## src/rtl/dut_or_fifo_if.sv

```systemverilog
// dut_or_fifo_if: register-style write and read ports of the OR engine.
// Latency: none, plain wires; read_data is combinational in the slave.
// Backpressure: write_rdy / read_rdy gate write_en / read_en.
interface dut_or_fifo_if;
    logic [2:0] write_address;
    logic       write_data;
    logic       write_en;
    logic       write_rdy;
    logic [2:0] read_address;
    logic       read_en;
    logic       read_data;
    logic       read_rdy;

    modport master (
        output write_address,
        output write_data,
        output write_en,
        input  write_rdy,
        output read_address,
        output read_en,
        input  read_data,
        input  read_rdy
    );

    modport slave (
        input  write_address,
        input  write_data,
        input  write_en,
        output write_rdy,
        input  read_address,
        input  read_en,
        output read_data,
        output read_rdy
    );
endinterface

```

## src/rtl/dut_or_fifo.sv

```systemverilog
// dut_or_fifo: 1-bit OR of two 2-deep input FIFOs (A, B) into a 1-deep result FIFO (Y).
// Latency: both operands present -> OR fires at the next edge -> Y readable the cycle after.
// Backpressure: OR stalls while Y is full and unpopped; writes to a full A/B are dropped.
// Optional DELAYED_RDY_EN: each accepted transaction drops that port's rdy for one cycle.
module dut_or_fifo (
    input  logic         CLK,
    input  logic         RST_N,
    dut_or_fifo_if.slave bus
);
    localparam logic [2:0] ADDR_A_STATUS = 3'd0;
    localparam logic [2:0] ADDR_B_STATUS = 3'd1;
    localparam logic [2:0] ADDR_Y_STATUS = 3'd2;
    localparam logic [2:0] ADDR_Y_OUTPUT = 3'd3;
    localparam logic [2:0] ADDR_A_DATA   = 3'd4;
    localparam logic [2:0] ADDR_B_DATA   = 3'd5;

    // Two-entry FIFO storage: bit 0 is the head, count is 0..2.
    logic [1:0] a_mem, a_mem_nxt, a_cnt, a_cnt_nxt;
    logic [1:0] b_mem, b_mem_nxt, b_cnt, b_cnt_nxt;
    logic       a_full, a_empty, b_full, b_empty;
    logic       a_push, a_pop, b_push, b_pop;

    // One-entry result FIFO.
    logic       y_vld, y_dat;
    logic       y_pop, y_can_accept;

    logic       write_acc, read_acc, or_fire;

    // Next state of a 2-deep shift FIFO with simultaneous push/pop.
    function automatic logic [1:0] fifo2_mem_nxt(input logic [1:0] mem,
                                                 input logic [1:0] cnt,
                                                 input logic       push,
                                                 input logic       pop,
                                                 input logic       din);
        logic [1:0] m;
        logic [1:0] idx;
        m = mem;
        if (pop) begin
            m = {1'b0, mem[1]};
        end
        idx = cnt - {1'b0, pop};
        if (push) begin
            if (idx == 2'd0) begin
                m[0] = din;
            end else begin
                m[1] = din;
            end
        end
        return m;
    endfunction

    assign a_full  = (a_cnt == 2'd2);
    assign a_empty = (a_cnt == 2'd0);
    assign b_full  = (b_cnt == 2'd2);
    assign b_empty = (b_cnt == 2'd0);

`ifdef DELAYED_RDY_EN
    logic wr_block_q;
    logic rd_block_q;

    // Blank each port for the cycle right after it accepts a transaction.
    always_ff @(posedge CLK or posedge RST_N) begin
        if (RST_N) begin
            wr_block_q <= 1'b0;
            rd_block_q <= 1'b0;
        end else begin
            wr_block_q <= write_acc;
            rd_block_q <= read_acc;
        end
    end

    assign bus.write_rdy = !RST_N && !wr_block_q;
    assign bus.read_rdy  = !RST_N && !rd_block_q;
`else
    assign bus.write_rdy = !RST_N;
    assign bus.read_rdy  = !RST_N;
`endif

    assign write_acc = bus.write_en && bus.write_rdy;
    assign read_acc  = bus.read_en  && bus.read_rdy;

    // Popping Y by software frees the slot for a same-cycle OR result.
    assign y_pop        = read_acc && (bus.read_address == ADDR_Y_OUTPUT) && y_vld;
    assign y_can_accept = !y_vld || y_pop;
    assign or_fire      = !a_empty && !b_empty && y_can_accept;

    assign a_pop  = or_fire;
    assign b_pop  = or_fire;
    // A write into a full FIFO still lands if the OR stage pops it this cycle.
    assign a_push = write_acc && (bus.write_address == ADDR_A_DATA) && (!a_full || a_pop);
    assign b_push = write_acc && (bus.write_address == ADDR_B_DATA) && (!b_full || b_pop);

    // Next-state of the input FIFOs.
    always_comb begin
        a_mem_nxt = fifo2_mem_nxt(a_mem, a_cnt, a_push, a_pop, bus.write_data);
        b_mem_nxt = fifo2_mem_nxt(b_mem, b_cnt, b_push, b_pop, bus.write_data);
        a_cnt_nxt = a_cnt + {1'b0, a_push} - {1'b0, a_pop};
        b_cnt_nxt = b_cnt + {1'b0, b_push} - {1'b0, b_pop};
    end

    // Input FIFO state registers.
    always_ff @(posedge CLK or posedge RST_N) begin
        if (RST_N) begin
            a_mem <= 2'b00;
            a_cnt <= 2'd0;
            b_mem <= 2'b00;
            b_cnt <= 2'd0;
        end else begin
            a_mem <= a_mem_nxt;
            a_cnt <= a_cnt_nxt;
            b_mem <= b_mem_nxt;
            b_cnt <= b_cnt_nxt;
        end
    end

    // Result FIFO: an OR result takes priority over emptying since pop frees the slot.
    always_ff @(posedge CLK or posedge RST_N) begin
        if (RST_N) begin
            y_vld <= 1'b0;
            y_dat <= 1'b0;
        end else if (or_fire) begin
            y_vld <= 1'b1;
            y_dat <= a_mem[0] | b_mem[0];
        end else if (y_pop) begin
            y_vld <= 1'b0;
            y_dat <= 1'b0;
        end
    end

    // Read mux; forced low during reset and for unmapped addresses.
    always_comb begin
        bus.read_data = 1'b0;
        if (!RST_N) begin
            case (bus.read_address)
                ADDR_A_STATUS: bus.read_data = !a_full;
                ADDR_B_STATUS: bus.read_data = !b_full;
                ADDR_Y_STATUS: bus.read_data = y_vld;
                ADDR_Y_OUTPUT: bus.read_data = y_vld & y_dat;
                default:       bus.read_data = 1'b0;
            endcase
        end
    end
endmodule

```

## src/flat_wrapper.sv

```systemverilog
// flat-port wrapper written by rule: the top's interface ports become plain ports
module dut_or_fifo_flat 
  (CLK, RST_N, bus_write_address, bus_write_data, bus_write_en, bus_write_rdy, bus_read_address, bus_read_en, bus_read_data, bus_read_rdy);
  dut_or_fifo_if bus_i ();
  input  logic CLK;
  input  logic RST_N;
  input wire logic [$bits(bus_i.write_address)-1:0] bus_write_address;
  input wire logic [$bits(bus_i.write_data)-1:0] bus_write_data;
  input wire logic [$bits(bus_i.write_en)-1:0] bus_write_en;
  output wire logic [$bits(bus_i.write_rdy)-1:0] bus_write_rdy;
  input wire logic [$bits(bus_i.read_address)-1:0] bus_read_address;
  input wire logic [$bits(bus_i.read_en)-1:0] bus_read_en;
  output wire logic [$bits(bus_i.read_data)-1:0] bus_read_data;
  output wire logic [$bits(bus_i.read_rdy)-1:0] bus_read_rdy;
  assign bus_i.write_address = bus_write_address;
  assign bus_i.write_data = bus_write_data;
  assign bus_i.write_en = bus_write_en;
  assign bus_write_rdy = bus_i.write_rdy;
  assign bus_i.read_address = bus_read_address;
  assign bus_i.read_en = bus_read_en;
  assign bus_read_data = bus_i.read_data;
  assign bus_read_rdy = bus_i.read_rdy;
  dut_or_fifo u_core (.CLK(CLK), .RST_N(RST_N), .bus(bus_i));
endmodule
```

## config.mk

```make
export PLATFORM = asap7
export DESIGN_NAME = dut_or_fifo_flat
export DESIGN_NICKNAME = d
export VERILOG_FILES = /design/src/rtl/dut_or_fifo_if.sv /design/src/rtl/dut_or_fifo.sv /design/src/flat_wrapper.sv
export SDC_FILE = /design/constraint.sdc
export NUM_CORES = 1
export LEC_CHECK = 0
export BUFFER_PORTS_ARGS = -buffer_cell BUFx2_ASAP7_75t_R
export CORE_ASPECT_RATIO = 1.75
export CORE_MARGIN = 1
export CORE_UTILIZATION = 30
export CORNER = TC
export DETAILED_ROUTE_END_ITERATION = 10
export GPL_ROUTABILITY_DRIVEN = 0
export HOLD_SLACK_MARGIN = 5.0
export PLACE_DENSITY = 0.49
export SETUP_SLACK_MARGIN = 5.0
export SLEW_MARGIN = 20
export SYNTH_ARGS = -nofsm -noshare
export SYNTH_HDL_FRONTEND = slang
export SYNTH_SLANG_ARGS = --single-unit
export TNS_END_PERCENT = 5
```

## constraint.sdc

```tcl
# times in ps, capacitances in fF
create_clock -name CLK -period 290 [get_ports CLK]
set_clock_uncertainty 5 [all_clocks]
set_input_delay 0 -clock CLK [delete_from_list [all_inputs] [get_ports CLK]]
set_output_delay 0 -clock CLK [all_outputs]
set_load 0.5 [all_outputs]
```

## asap7_excerpts/config.mk

```make
# From asap7/config.mk (excerpt)
# A value set with ?= is a default, which the design's own settings replace.
export DONT_USE_CELLS          = *x1p*_ASAP7* *xp*_ASAP7*
export DONT_USE_CELLS          += SDF* ICG*
export PLACE_DENSITY ?= 0.60
export MIN_ROUTING_LAYER       ?= M2
export MIN_CLK_ROUTING_LAYER   ?= M4
export MAX_ROUTING_LAYER       ?= M7
```

## asap7_excerpts/tech.lef

```lef
# From asap7/lef/asap7_tech_1x_201209.lef (excerpt)
LAYER M1
  TYPE ROUTING ;
  DIRECTION VERTICAL ;
  PITCH 0.036 ;
  WIDTH 0.018 ;
END M1
LAYER M2
  TYPE ROUTING ;
  DIRECTION HORIZONTAL ;
  WIDTH 0.018 ;
  PITCH 0.045 0.036 ;
END M2
LAYER M3
  TYPE ROUTING ;
  DIRECTION VERTICAL ;
  PITCH 0.036 ;
  WIDTH 0.018 ;
END M3
LAYER M4
  TYPE ROUTING ;
  DIRECTION HORIZONTAL ;
  PITCH 0.048 ;
  WIDTH 0.024 ;
END M4
LAYER M5
  TYPE ROUTING ;
  DIRECTION VERTICAL ;
  PITCH 0.048 ;
  WIDTH 0.024 ;
END M5
LAYER M6
  TYPE ROUTING ;
  DIRECTION HORIZONTAL ;
  PITCH 0.064 ;
  WIDTH 0.032 ;
END M6
LAYER M7
  TYPE ROUTING ;
  DIRECTION VERTICAL ;
  PITCH 0.064 ;
  WIDTH 0.032 ;
  TYPE ROUTING ;
  DIRECTION VERTICAL ;
END M7
# From asap7/lef/asap7sc7p5t_28_R_1x_220121a.lef (excerpt)
SITE asap7sc7p5t
  CLASS CORE ;
  SIZE 0.054 BY 0.270 ;
END asap7sc7p5t
```

## asap7_excerpts/setRC.tcl

```tcl
# From asap7/setRC.tcl (excerpt)
# Resistance in kohm and capacitance in fF, per um of wire. Final timing uses extracted values instead.
set_layer_rc -layer M2 -resistance 4.62311E-02 -capacitance 1.84542E-01
set_layer_rc -layer M3 -resistance 3.63251E-02 -capacitance 1.53955E-01
set_layer_rc -layer M4 -resistance 2.03083E-02 -capacitance 1.89434E-01
set_layer_rc -layer M5 -resistance 1.93005E-02 -capacitance 1.71593E-01
set_layer_rc -layer M6 -resistance 1.18619E-02 -capacitance 1.76146E-01
set_layer_rc -layer M7 -resistance 1.25311E-02 -capacitance 1.47030E-01
set_wire_rc -signal -resistance 3.23151E-02 -capacitance 1.73323E-01
set_wire_rc -clock -resistance 5.13971E-02 -capacitance 1.44549E-01
```

## asap7_excerpts/cells.lib

```liberty
/* Parts of the Liberty data used for synthesis and timing (excerpt, values as in the source). It
   holds, for a selection of cell families, the type with the most total area after synthesis (run
   1). It also covers part of the worst setup path after layout (run 1). Some of that path's arcs
   have their delay table, with only the index points near the path's slews and loads. Of an arc's
   conditions, only those that set its delay on the path are kept. Further tables are examples, with
   their first few index points only. All files have the units and conditions of the first. Other
   cells, attributes and tables are omitted. */
/* asap7/lib/NLDM/asap7sc7p5t_AO_RVT_TT_nldm_211120.lib.gz */
library (asap7sc7p5t_AO_RVT_TT_nldm_211120) {
  delay_model : table_lookup;
  capacitive_load_unit (1,ff);
  leakage_power_unit : "1pW";
  time_unit : "1ps";
  voltage_unit : "1V";
  input_threshold_pct_fall : 50;
  input_threshold_pct_rise : 50;
  nom_temperature : 25;
  nom_voltage : 0.7;
  output_threshold_pct_fall : 50;
  output_threshold_pct_rise : 50;
  slew_lower_threshold_pct_fall : 10;
  slew_lower_threshold_pct_rise : 10;
  slew_upper_threshold_pct_fall : 90;
  slew_upper_threshold_pct_rise : 90;
  operating_conditions (PVT_0P7V_25C) {
    process : 1;
    temperature : 25;
    voltage : 0.7;
  }
  lu_table_template (delay_template_7x7_x1) {
    variable_1 : input_net_transition;
    variable_2 : total_output_net_capacitance;
  }
  power_lut_template (power_template_7x7_x1) {
    variable_1 : input_transition_time;
    variable_2 : total_output_net_capacitance;
  }
  cell (AO22x1_ASAP7_75t_R) {
    area : 0.13122;
    pin (Y) {
      direction : output;
      function : "(A1 * A2) + (B1 * B2)";
      timing () {
        related_pin : "B2";
        timing_sense : positive_unate;
        timing_type : combinational;
        when : "(!A1 * A2 * B1)";
        cell_fall (delay_template_7x7_x1) {
          index_1 ("5, 10, 20");
          index_2 ("0.72, 1.44");
          values ( \
            "24.0309, 27.3242", \
            "25.3277, 28.6138", \
            "28.4966, 31.7846" \
          );
        }
      }
    }
    pin (A1) {
      direction : input;
      capacitance : 0.373286;
    }
    pin (A2) {
      direction : input;
      capacitance : 0.408576;
    }
    pin (B1) {
      direction : input;
      capacitance : 0.396932;
    }
    pin (B2) {
      direction : input;
      capacitance : 0.423442;
    }
  }
  cell (AOI211x1_ASAP7_75t_R) {
    area : 0.17496;
    leakage_power () {
      value : 89.8689;
    }
    pin (Y) {
      direction : output;
      function : "(!A1 * !B * !C) + (!A2 * !B * !C)";
      internal_power () {
        related_pin : "C";
        when : "(!A1 * !A2 * !B)";
        rise_power (power_template_7x7_x1) {
          index_1 ("5, 10, 20");
          index_2 ("0.72, 1.44, 2.88");
          values ( \
            "0.226065, 0.229032, 0.231626", \
            "0.220536, 0.223399, 0.227724", \
            "0.21596, 0.219048, 0.220684" \
          );
        }
      }
    }
    pin (A1) {
      direction : input;
      capacitance : 0.821352;
    }
    pin (A2) {
      direction : input;
      capacitance : 0.905058;
    }
    pin (B) {
      direction : input;
      capacitance : 0.880672;
    }
    pin (C) {
      direction : input;
      capacitance : 0.96419;
    }
  }
}
/* asap7/lib/NLDM/asap7sc7p5t_INVBUF_RVT_TT_nldm_220122.lib.gz */
library (asap7sc7p5t_INVBUF_RVT_TT_nldm_211120) {
  lu_table_template (delay_template_7x7_x1) {
    variable_1 : input_net_transition;
    variable_2 : total_output_net_capacitance;
  }
  cell (BUFx2_ASAP7_75t_R) {
    area : 0.0729;
    pin (Y) {
      direction : output;
      function : "A";
      timing () {
        related_pin : "A";
        timing_sense : positive_unate;
        timing_type : combinational;
        cell_fall (delay_template_7x7_x1) {
          index_1 ("5, 10");
          index_2 ("1.44, 2.88, 5.76");
          values ( \
            "18.469, 21.5177, 26.7805", \
            "20.1543, 23.2247, 28.4881" \
          );
        }
      }
    }
    pin (A) {
      direction : input;
      capacitance : 0.534279;
    }
  }
  cell (INVx1_ASAP7_75t_R) {
    area : 0.04374;
    pin (Y) {
      direction : output;
      function : "!A";
      timing () {
        related_pin : "A";
        timing_sense : negative_unate;
        timing_type : combinational;
        cell_fall (delay_template_7x7_x1) {
          index_1 ("20, 40, 80");
          index_2 ("2.88, 5.76");
          values ( \
            "18.4017, 27.697", \
            "24.5832, 35.049", \
            "33.1966, 47.1425" \
          );
        }
      }
    }
    pin (A) {
      direction : input;
      capacitance : 0.619928;
    }
  }
}
/* asap7/lib/NLDM/asap7sc7p5t_OA_RVT_TT_nldm_211120.lib.gz */
library (asap7sc7p5t_OA_RVT_TT_nldm_211120) {
  cell (OA21x2_ASAP7_75t_R) {
    area : 0.10206;
    leakage_power () {
      value : 177.822;
    }
    pin (Y) {
      direction : output;
      function : "(A1 * B) + (A2 * B)";
    }
    pin (A1) {
      direction : input;
      capacitance : 0.554684;
    }
    pin (A2) {
      direction : input;
      capacitance : 0.584891;
    }
    pin (B) {
      direction : input;
      capacitance : 0.572654;
    }
  }
}
/* asap7/lib/NLDM/asap7sc7p5t_SEQ_RVT_TT_nldm_220123.lib */
library (asap7sc7p5t_SEQ_RVT_TT_nldm_220123) {
  power_lut_template (passive_power_template_7x1) {
    variable_1 : input_transition_time;
  }
  cell (DFFASRHQNx1_ASAP7_75t_R) {
    area : 0.37908;
    leakage_power () {
      value : 288.555;
    }
    pin (QN) {
      direction : output;
      function : "IQN";
    }
    pin (CLK) {
      direction : input;
      capacitance : 0.462899;
      internal_power () {
        when : "(!D * !RESETN * !SETN * !QN)";
        rise_power (passive_power_template_7x1) {
          index_1 ("5, 10");
          values ( \
            "0.267014, 0.264108" \
          );
        }
      }
    }
    pin (D) {
      direction : input;
      capacitance : 0.561679;
    }
    pin (RESETN) {
      direction : input;
      capacitance : 0.73979;
    }
    pin (SETN) {
      direction : input;
      capacitance : 1.07945;
    }
    ff (IQN,IQNN) {
      clear : "!SETN";
      clocked_on : "CLK";
      next_state : "!D";
      preset : "!RESETN";
    }
  }
}
/* asap7/lib/NLDM/asap7sc7p5t_SIMPLE_RVT_TT_nldm_211120.lib.gz */
library (asap7sc7p5t_SIMPLE_RVT_TT_nldm_211120) {
  lu_table_template (delay_template_7x7_x1) {
    variable_1 : input_net_transition;
    variable_2 : total_output_net_capacitance;
  }
  cell (OR3x1_ASAP7_75t_R) {
    area : 0.08748;
    leakage_power () {
      value : 98.7865;
    }
    pin (Y) {
      direction : output;
      function : "(A) + (B) + (C)";
      timing () {
        related_pin : "A";
        timing_sense : positive_unate;
        timing_type : combinational;
        cell_fall (delay_template_7x7_x1) {
          index_1 ("20, 40, 80");
          index_2 ("0.72, 1.44");
          values ( \
            "29.6559, 33.2429", \
            "35.1281, 38.7962", \
            "43.2963, 47.0516" \
          );
        }
      }
    }
    pin (A) {
      direction : input;
      capacitance : 0.591509;
    }
    pin (B) {
      direction : input;
      capacitance : 0.553062;
    }
    pin (C) {
      direction : input;
      capacitance : 0.553348;
    }
  }
}
```

* Use of the excerpt's cells after synthesis (run 1)
** Cells by type
- DFFASRHQNx1 :: count 10, area 3.791 sq um
- AOI211x1 :: count 6, area 1.050 sq um
- OR3x1 :: count 8, area 0.700 sq um
- OA21x2 :: count 5, area 0.510 sq um
- INVx1 :: count 11, area 0.481 sq um
- BUFx2 :: count 2, area 0.146 sq um
- AO22x1 :: count 1, area 0.131 sq um
- other types (22) :: count 48, area 5.395 sq um
- all cells :: count 91, area 12.203 sq um

* Cell delays on the worst setup path of the routed design (run 1)
Loads are pin plus wire capacitance. Wire resistance can move a delay away from a plain table lookup.
** Start of the path
- Path type :: reg2out
- Clock arrival at the launching flip-flop :: 40.7 ps
** Arc by arc
- DFFASRHQNx1 :: timing arc CLK to QN, transitions rise to rise, input wire delay 0.0 ps, slew at the input 22.3 ps, fanout 3, load capacitance 2.93 fF, cell delay 70.9 ps, output arrival 111.6 ps
- BUFx3 :: timing arc A to Y, transitions rise to rise, input wire delay 0.1 ps, slew at the input 40.1 ps, fanout 7, load capacitance 5.88 fF, cell delay 32.3 ps, output arrival 144.1 ps
- INVx1 :: timing arc A to Y, transitions rise to fall, input wire delay 0.3 ps, slew at the input 22.4 ps, fanout 3, load capacitance 3.18 fF, cell delay 19.9 ps, output arrival 164.2 ps
- OR3x1 :: timing arc A to Y, transitions fall to fall, input wire delay 0.5 ps, slew at the input 26.5 ps, fanout 1, load capacitance 0.95 fF, cell delay 32.5 ps, output arrival 197.2 ps
- AND3x1 :: timing arc C to Y, transitions fall to fall, input wire delay 0.1 ps, slew at the input 14.2 ps, fanout 1, load capacitance 0.72 fF, cell delay 18.5 ps, output arrival 215.8 ps
- AO22x1 :: timing arc B2 to Y, transitions fall to fall, input wire delay 0.1 ps, slew at the input 8.5 ps, fanout 1, load capacitance 0.55 fF, cell delay 24.1 ps, output arrival 240.0 ps
- BUFx2 :: timing arc A to Y, transitions fall to fall, input wire delay 0.0 ps, slew at the input 10.0 ps, fanout 1, load capacitance 0.71 fF, cell delay 18.6 ps, output arrival 258.6 ps
** End of the path
- Arrival time :: 258.7 ps
- Data required time :: 285.0 ps
- Path slack :: 26.3 ps

==> results.py, run 1 <==
metrics = {
    "clock_network": {
        "cts_tree": "built",
        "clock_latency_ps": 41,
        "htreeDepth": 1,
        "clkTransAtPathRegs_ps": 23,
        "cts_root_buf": "BUFx2",
        "postCtsSetupBuffers": 0,
        "cts_sinks": 10,
        "clockBufferDepth": 2,
        "cts_made_buffers": 3,
    },
    "power": {
        "seq_power_share_pct": 35.2,
        "p_clk_share_pct": 19.5,
        "ir_worst_vdd_mv": 3.076,
        "power.internal_mw": 0.1154,
        "powerDensity_nw_per_um2": 12430,
        "power_mw": 0.1972,
        "p_leak_nw": 10.60,
        "combPwrFrac_pct": 45.4,
        "p_sw_share_pct": 41.49,
        "p_switching_mw": 0.08182,
    },
    "sta": {
        "setup_slack_ps": 26.30,
        "fin_crit_sh_pct": 90.93,
        "hold-worst-slack_ps": 8.895,
        "setup_viol": 0,
        "slew_headroom_pct": 79.28,
        "rsz0062_at_grt": "false",
        "timing.setup.tns_ps": 0,
        "tightest_slew_ps": 66.29,
        "report.final.slew_viol_count": 0,
        "finalHoldViolations": 0,
        "max_freq_ghz": 3.792,
        "finalCriticalPeriod_ps": 263.7,
    },
    "global_route": {
        "first_global_vias": 955,
        "grt_pass1_wl_um": 429,
        "globalRouteTotalUtil_pct": 4.892,
        "grt_start_max_net_pins": 13,
        "gr-total-overflow": 0,
    },
    "die": {
        "ios": 14,
        "coreArea_um2": 38.49,
        "num_rows": 30,
        "dieArea_um2": 71.19,
        "start_util_pct": 31.70,
        "die_x_um": 6.821,
        "dieHeight_um": 10.44,
    },
    "worst_hold_path": {
        "min_from": "bus_read_address[0]",
        "hp-class": "primary input to flop",
    },
    "routing": {
        "vias": 944,
        "ant_nets": 0,
        "drcViolationCount": 0,
        "dr.pass1.iters": 3,
        "via_per_inst": 5.187,
        "drtIter0Drc": 5,
        "finalWirelength_um": 259,
        "avgRoutedWirePerCell_um": 1.423,
    },
    "flow_run": {
        "drv_cap": 0,
    },
    "worst_setup_path": {
        "reg2reg_from": "u_core.a_cnt[1]",
        "end_kind": "primary output",
        "worstSetupStartpointType": "flop",
        "crit_start": "u_core.a_cnt[0]",
        "required_ps": 285,
        "arrival_ps": 259,
        "crit_type": "flop to primary output",
        "cp_max_fo": 7,
    },
    "synthesis": {
        "ys_ff_latch": 10,
        "synthTopCellsByArea": "DFFASRHQNx1 31%, AOI211x1 8.6%, OR3x1 5.7%",
        "synth.top_cell.area_share_pct": 31.06,
        "synth_area_per_cell_um2": 0.1341,
        "synth.distinct_cells": 29,
        "yosysMostFrequentCell": "INVx1",
        "yosysTopAreaCell": "DFFASRHQNx1",
        "synth-seq-area-share_pct": 31.06,
        "synth_ff_type": "DFFASRHQNx1",
        "yosysWarnings": 1,
        "syn_area_um2": 12.20,
        "netlist_instances": 91,
        "netlist_top_cells_count": "11 x INVx1, 10 x DFFASRHQNx1, 8 x OR3x1, 6 x AOI211x1",
        "async_reset_ff_share_pct": 100.0,
    },
    "placed_design": {
        "dp_hpwl_um": 210.6,
        "io_buffers": 13,
        "dp_slack_ps": 45.51,
    },
    "final_layout": {
        "diodes": 0,
        "fin_nets": 134,
        "drive_above_1_share_pct": 37.70,
        "syn2layout_area_growth_pct": 29.99,
    },
    "run_status": {
        "status": "complete, no violations",
    },
}
-- state kept, by name, indices dropped and copies added (netlist names) --
| register | flops |
|---|---|
| u_core.a_cnt | 2 |
| u_core.a_mem | 2 |
| u_core.b_cnt | 2 |
| u_core.b_mem | 2 |
| u_core.y_dat | 1 |
| u_core.y_vld | 1 |
-- cell usage in the layout, fill, tap and decap left out, types with 3 or more instances in the layout --
cell	instances
OA211x2	3
INVx1	11
TIEHIx1	10
OA21x2	5
AOI211x1	6
DFFASRHQNx1	10
OAI21x1	4
AND3x1	5
AO21x1	5
AOI21x1	4
BUFx2	24
NAND2x1	5
OR3x1	8
-- path summary, 6_finish.rpt --
check                      cells after the start  slack (ps)         endpoint
setup / recovery                               6          26    bus_read_data
hold / removal                                 4           9     u_core.y_dat
setup reg to reg                               4          48  u_core.b_cnt[0]
hold reg to reg                                2          70  u_core.b_mem[0]
max in group asynchronous                      5         248  u_core.a_mem[0]
min in group asynchronous                      5          11  u_core.b_cnt[1]
-- cell families (layout without fill, tap and decap cells) --
group,after synthesis,count (layout),synth area share [%]
buffers and inverters,18,40,9.677
flip-flops,10,10,31.06
other,1,10,0.3584
AO/OA/AOI/OAI,33,33,35.72
AND/OR/NAND/NOR,27,27,20.55
XOR/XNOR,2,2,2.628
-- power groups by stage --
stage / clock [mW] / combinational (mW) / sequential (mW)
6_report: 0.0384 / 0.0895 / 0.0693
3_5_place_dp: 0 / 0.0881 / 0.0708
2_1_floorplan: 0 / 0.0835 / 0.0646
3_3_place_gp: 0 / 0.0871 / 0.0705
4_1_cts: 0.0389 / 0.0898 / 0.0698
5_1_grt: 0.0399 / 0.0939 / 0.0706
-- repair_timing --
| item | 4_1_cts | 5_1_grt |
|---|---|---|
| endpoints found under the hold margin | 15 | 0 |
| hold buffers | 8 | 0 |
| setup endpoints to repair | 0 | 0 |
| gates resized for setup | 0 | 0 |
-- per-layer routing --
layer	wire (um)	global-route usage [%]	vias to the layer above
M1	-	-	376
M2	88	9.210	526
M3	144	11.01	36
M4	19	1.498	6
M5	7	1.724	0
M6	0	0	0
M7	0	0	-
-- worst max-delay path, stage by stage (launching register included) --
cell and delay, ps:
DFFASRHQNx1 71, BUFx3 32, INVx1 20, OR3x1 33, AND3x1 18, AO22x1 24, BUFx2 19
-- through the flow --
step | util (%) | instances | area (um^2)
after floorplan | - | 100 | 12.60
after global placement | 38.67 | 170 | 14.89
after detailed placement | 38.67 | 170 | 14.89
after CTS | 41.21 | 182 | 15.86
after global routing | 41.21 | 182 | 15.86
final | 41.21 | 182 | 15.86
-- cell type report --
class                      count  area, um^2
tie                           10      0.4374
fill                         216       22.63
multi-input combinational     62       7.188
tap                           60       1.750
sequential                    10       3.791
clock buffer                   4      0.3937
inverter                      13      0.5978
timing repair buffer          23       1.706
Note: power is estimated with default switching activity, not from simulation.
==> run 2: changes to the inputs <==
==> constraint.sdc (replaced) <==
# times in ps, capacitances in fF
create_clock -name CLK -period 340 [get_ports CLK]
set_clock_uncertainty 5 [all_clocks]
set_input_delay 0 -clock CLK [delete_from_list [all_inputs] [get_ports CLK]]
set_output_delay 0 -clock CLK [all_outputs]
set_load 0.5 [all_outputs]
==> run 2 against run 1 <==
Compared with the run above: clock power is 15% lower; sequential power decreased by 10%; first-iteration DRC count increased by 120%; sequential cell count unchanged; register-to-register slack gained 34 ps; worst setup slack improved by 43 ps; routed wire length up 5.0%; cell area fell by 0.64%; count of clock-buffer cells in the layout stayed put; combinational power down 21%; highest routed layer unchanged.
==> results.py, run 2 (same netlist as run 1, synthesis figures left out) <==
metrics = {
    "run_status": {
        "status": "complete, no violations",
    },
    "routing": {
        "drcViolationCount": 0,
        "avgRoutedWirePerCell_um": 1.503,
        "wl_m2_um": 87,
        "finalWirelength_um": 272,
        "drtIter0Drc": 11,
        "m4_length_um": 18,
        "dr.pass1.iters": 2,
        "wl_m3_um": 156,
        "via_per_inst": 5.210,
        "ant_nets": 0,
        "vias": 943,
    },
    "final_layout": {
        "fin_nets": 133,
        "final_common_cell": "BUFx2",
        "drive_above_1_share_pct": 37.19,
        "postLayoutCellArea_um2": 15.76,
        "num-fill-cells": 227,
        "layout_common_cells": "25 x BUFx2, 11 x INVx1, 10 x DFFASRHQNx1, 10 x TIEHIx1, 8 x OR3x1",
        "diodes": 0,
        "stdcell_count": 181,
        "syn2layout_area_growth_pct": 29.16,
    },
    "placed_design": {
        "dp_hpwl_um": 213.4,
        "place_area_um2": 14.71,
        "place_inst": 168,
        "io_buffers": 13,
        "dp_slack_ps": 81.09,
    },
    "power": {
        "ir_worst_vdd_mv": 2.517,
        "power_mw": 0.1656,
        "powerDensity_nw_per_um2": 10510,
        "p_leak_nw": 10.46,
    },
    "clock_network": {
        "hold_buffers": 9,
        "cts_made_buffers": 3,
        "cts_tree": "built",
        "cts_resized": 0,
        "htreeDepth": 1,
        "clkTransAtPathRegs_ps": 24,
        "cts_root_buf": "BUFx2",
        "postCtsSetupBuffers": 0,
        "clock_latency_ps": 42,
        "clockBufferDepth": 2,
        "cts_sinks": 10,
    },
    "sta": {
        "tightest_slew_ps": 83.55,
        "fin_crit_sh_pct": 79.50,
        "finalHoldViolations": 0,
        "report.final.slew_viol_count": 0,
        "setup_viol": 0,
        "setup_slack_ps": 69.69,
        "finalCriticalPeriod_ps": 270.3,
        "max_freq_ghz": 3.699,
        "slew_headroom_pct": 73.89,
        "rsz0062_at_grt": "false",
        "timing.setup.tns_ps": 0,
    },
    "flow_run": {
        "drv_cap": 0,
    },
    "worst_setup_path": {
        "crit_type": "flop to primary output",
        "crit_start": "u_core.a_cnt[0]",
        "arrival_ps": 265,
        "cp_max_fo": 9,
        "reg2reg_from": "u_core.a_cnt[0]",
        "end_kind": "primary output",
        "required_ps": 335,
        "worstSetupStartpointType": "flop",
    },
    "die": {
        "die_x_um": 6.821,
        "start_util_pct": 31.70,
        "ios": 14,
        "coreArea_um2": 38.49,
        "dieArea_um2": 71.19,
        "dieHeight_um": 10.44,
        "num_rows": 30,
    },
    "global_route": {
        "gr-total-overflow": 0,
        "first_global_vias": 955,
        "globalRouteTotalUtil_pct": 5.183,
        "grt_pass1_wl_um": 440,
        "grt_start_max_net_pins": 13,
    },
    "worst_hold_path": {
        "hp-class": "primary input to flop",
        "min_from": "bus_read_address[2]",
    },
}
-- run 2: routing by layer --
| layer | part of all wire [%] | global-route usage, % |
|---|---|---|
| M7 | 0 | 0 |
| M6 | 0 | 0 |
| M5 | 3.3 | 2.011 |
| M4 | 6.6 | 1.873 |
| M3 | 57 | 11.86 |
| M2 | 32 | 9.050 |
-- run 2: worst paths after layout --
check | end | slack [ps] | cells past startpoint
worst min register to register | u_core.y_dat | 70 | 2
worst max register to register | u_core.b_cnt[0] | 82 | 4
worst max-delay path | bus_read_data | 70 | 5
min in group asynchronous | u_core.y_vld | 20 | 5
max in group asynchronous | u_core.b_mem[1] | 287 | 5
worst min-delay path | u_core.y_vld | 6 | 4
-- run 2: power by group --
| group | switching [mW] | internal [mW] |
|---|---|---|
| sequential | 0.0160 | 0.0461 |
| clock | 0.0140 | 0.0188 |
| combinational | 0.0393 | 0.0313 |
| total | 0.0693 | 0.0963 |
-- run 2: through the flow --
stage / utilization [%] / hold slack, ps
floorplan: - / -13.91
global placement: 38.22 / 16.76
detailed placement: 38.22 / 17.39
CTS: 40.95 / 5.320
global route: 40.95 / 5.695
finish: 40.95 / 5.920
-- run 2: layout make-up --
type | count | area (um^2) | area share (%)
tie | 10 | 0.4374 | 2.775
timing repair buffer | 22 | 1.604 | 10.18
multi-input combinational | 62 | 7.188 | 45.61
sequential | 10 | 3.791 | 24.05
tap | 60 | 1.750 | 11.10
clock buffer | 4 | 0.3937 | 2.498
inverter | 13 | 0.5978 | 3.793
-- run 2: critical path, cell delays in order (launching register included) --
cell and delay (ps):
DFFASRHQNx1 93, INVx1 34, OR3x1 35, AND3x1 18
AO22x1 24, BUFx2 19
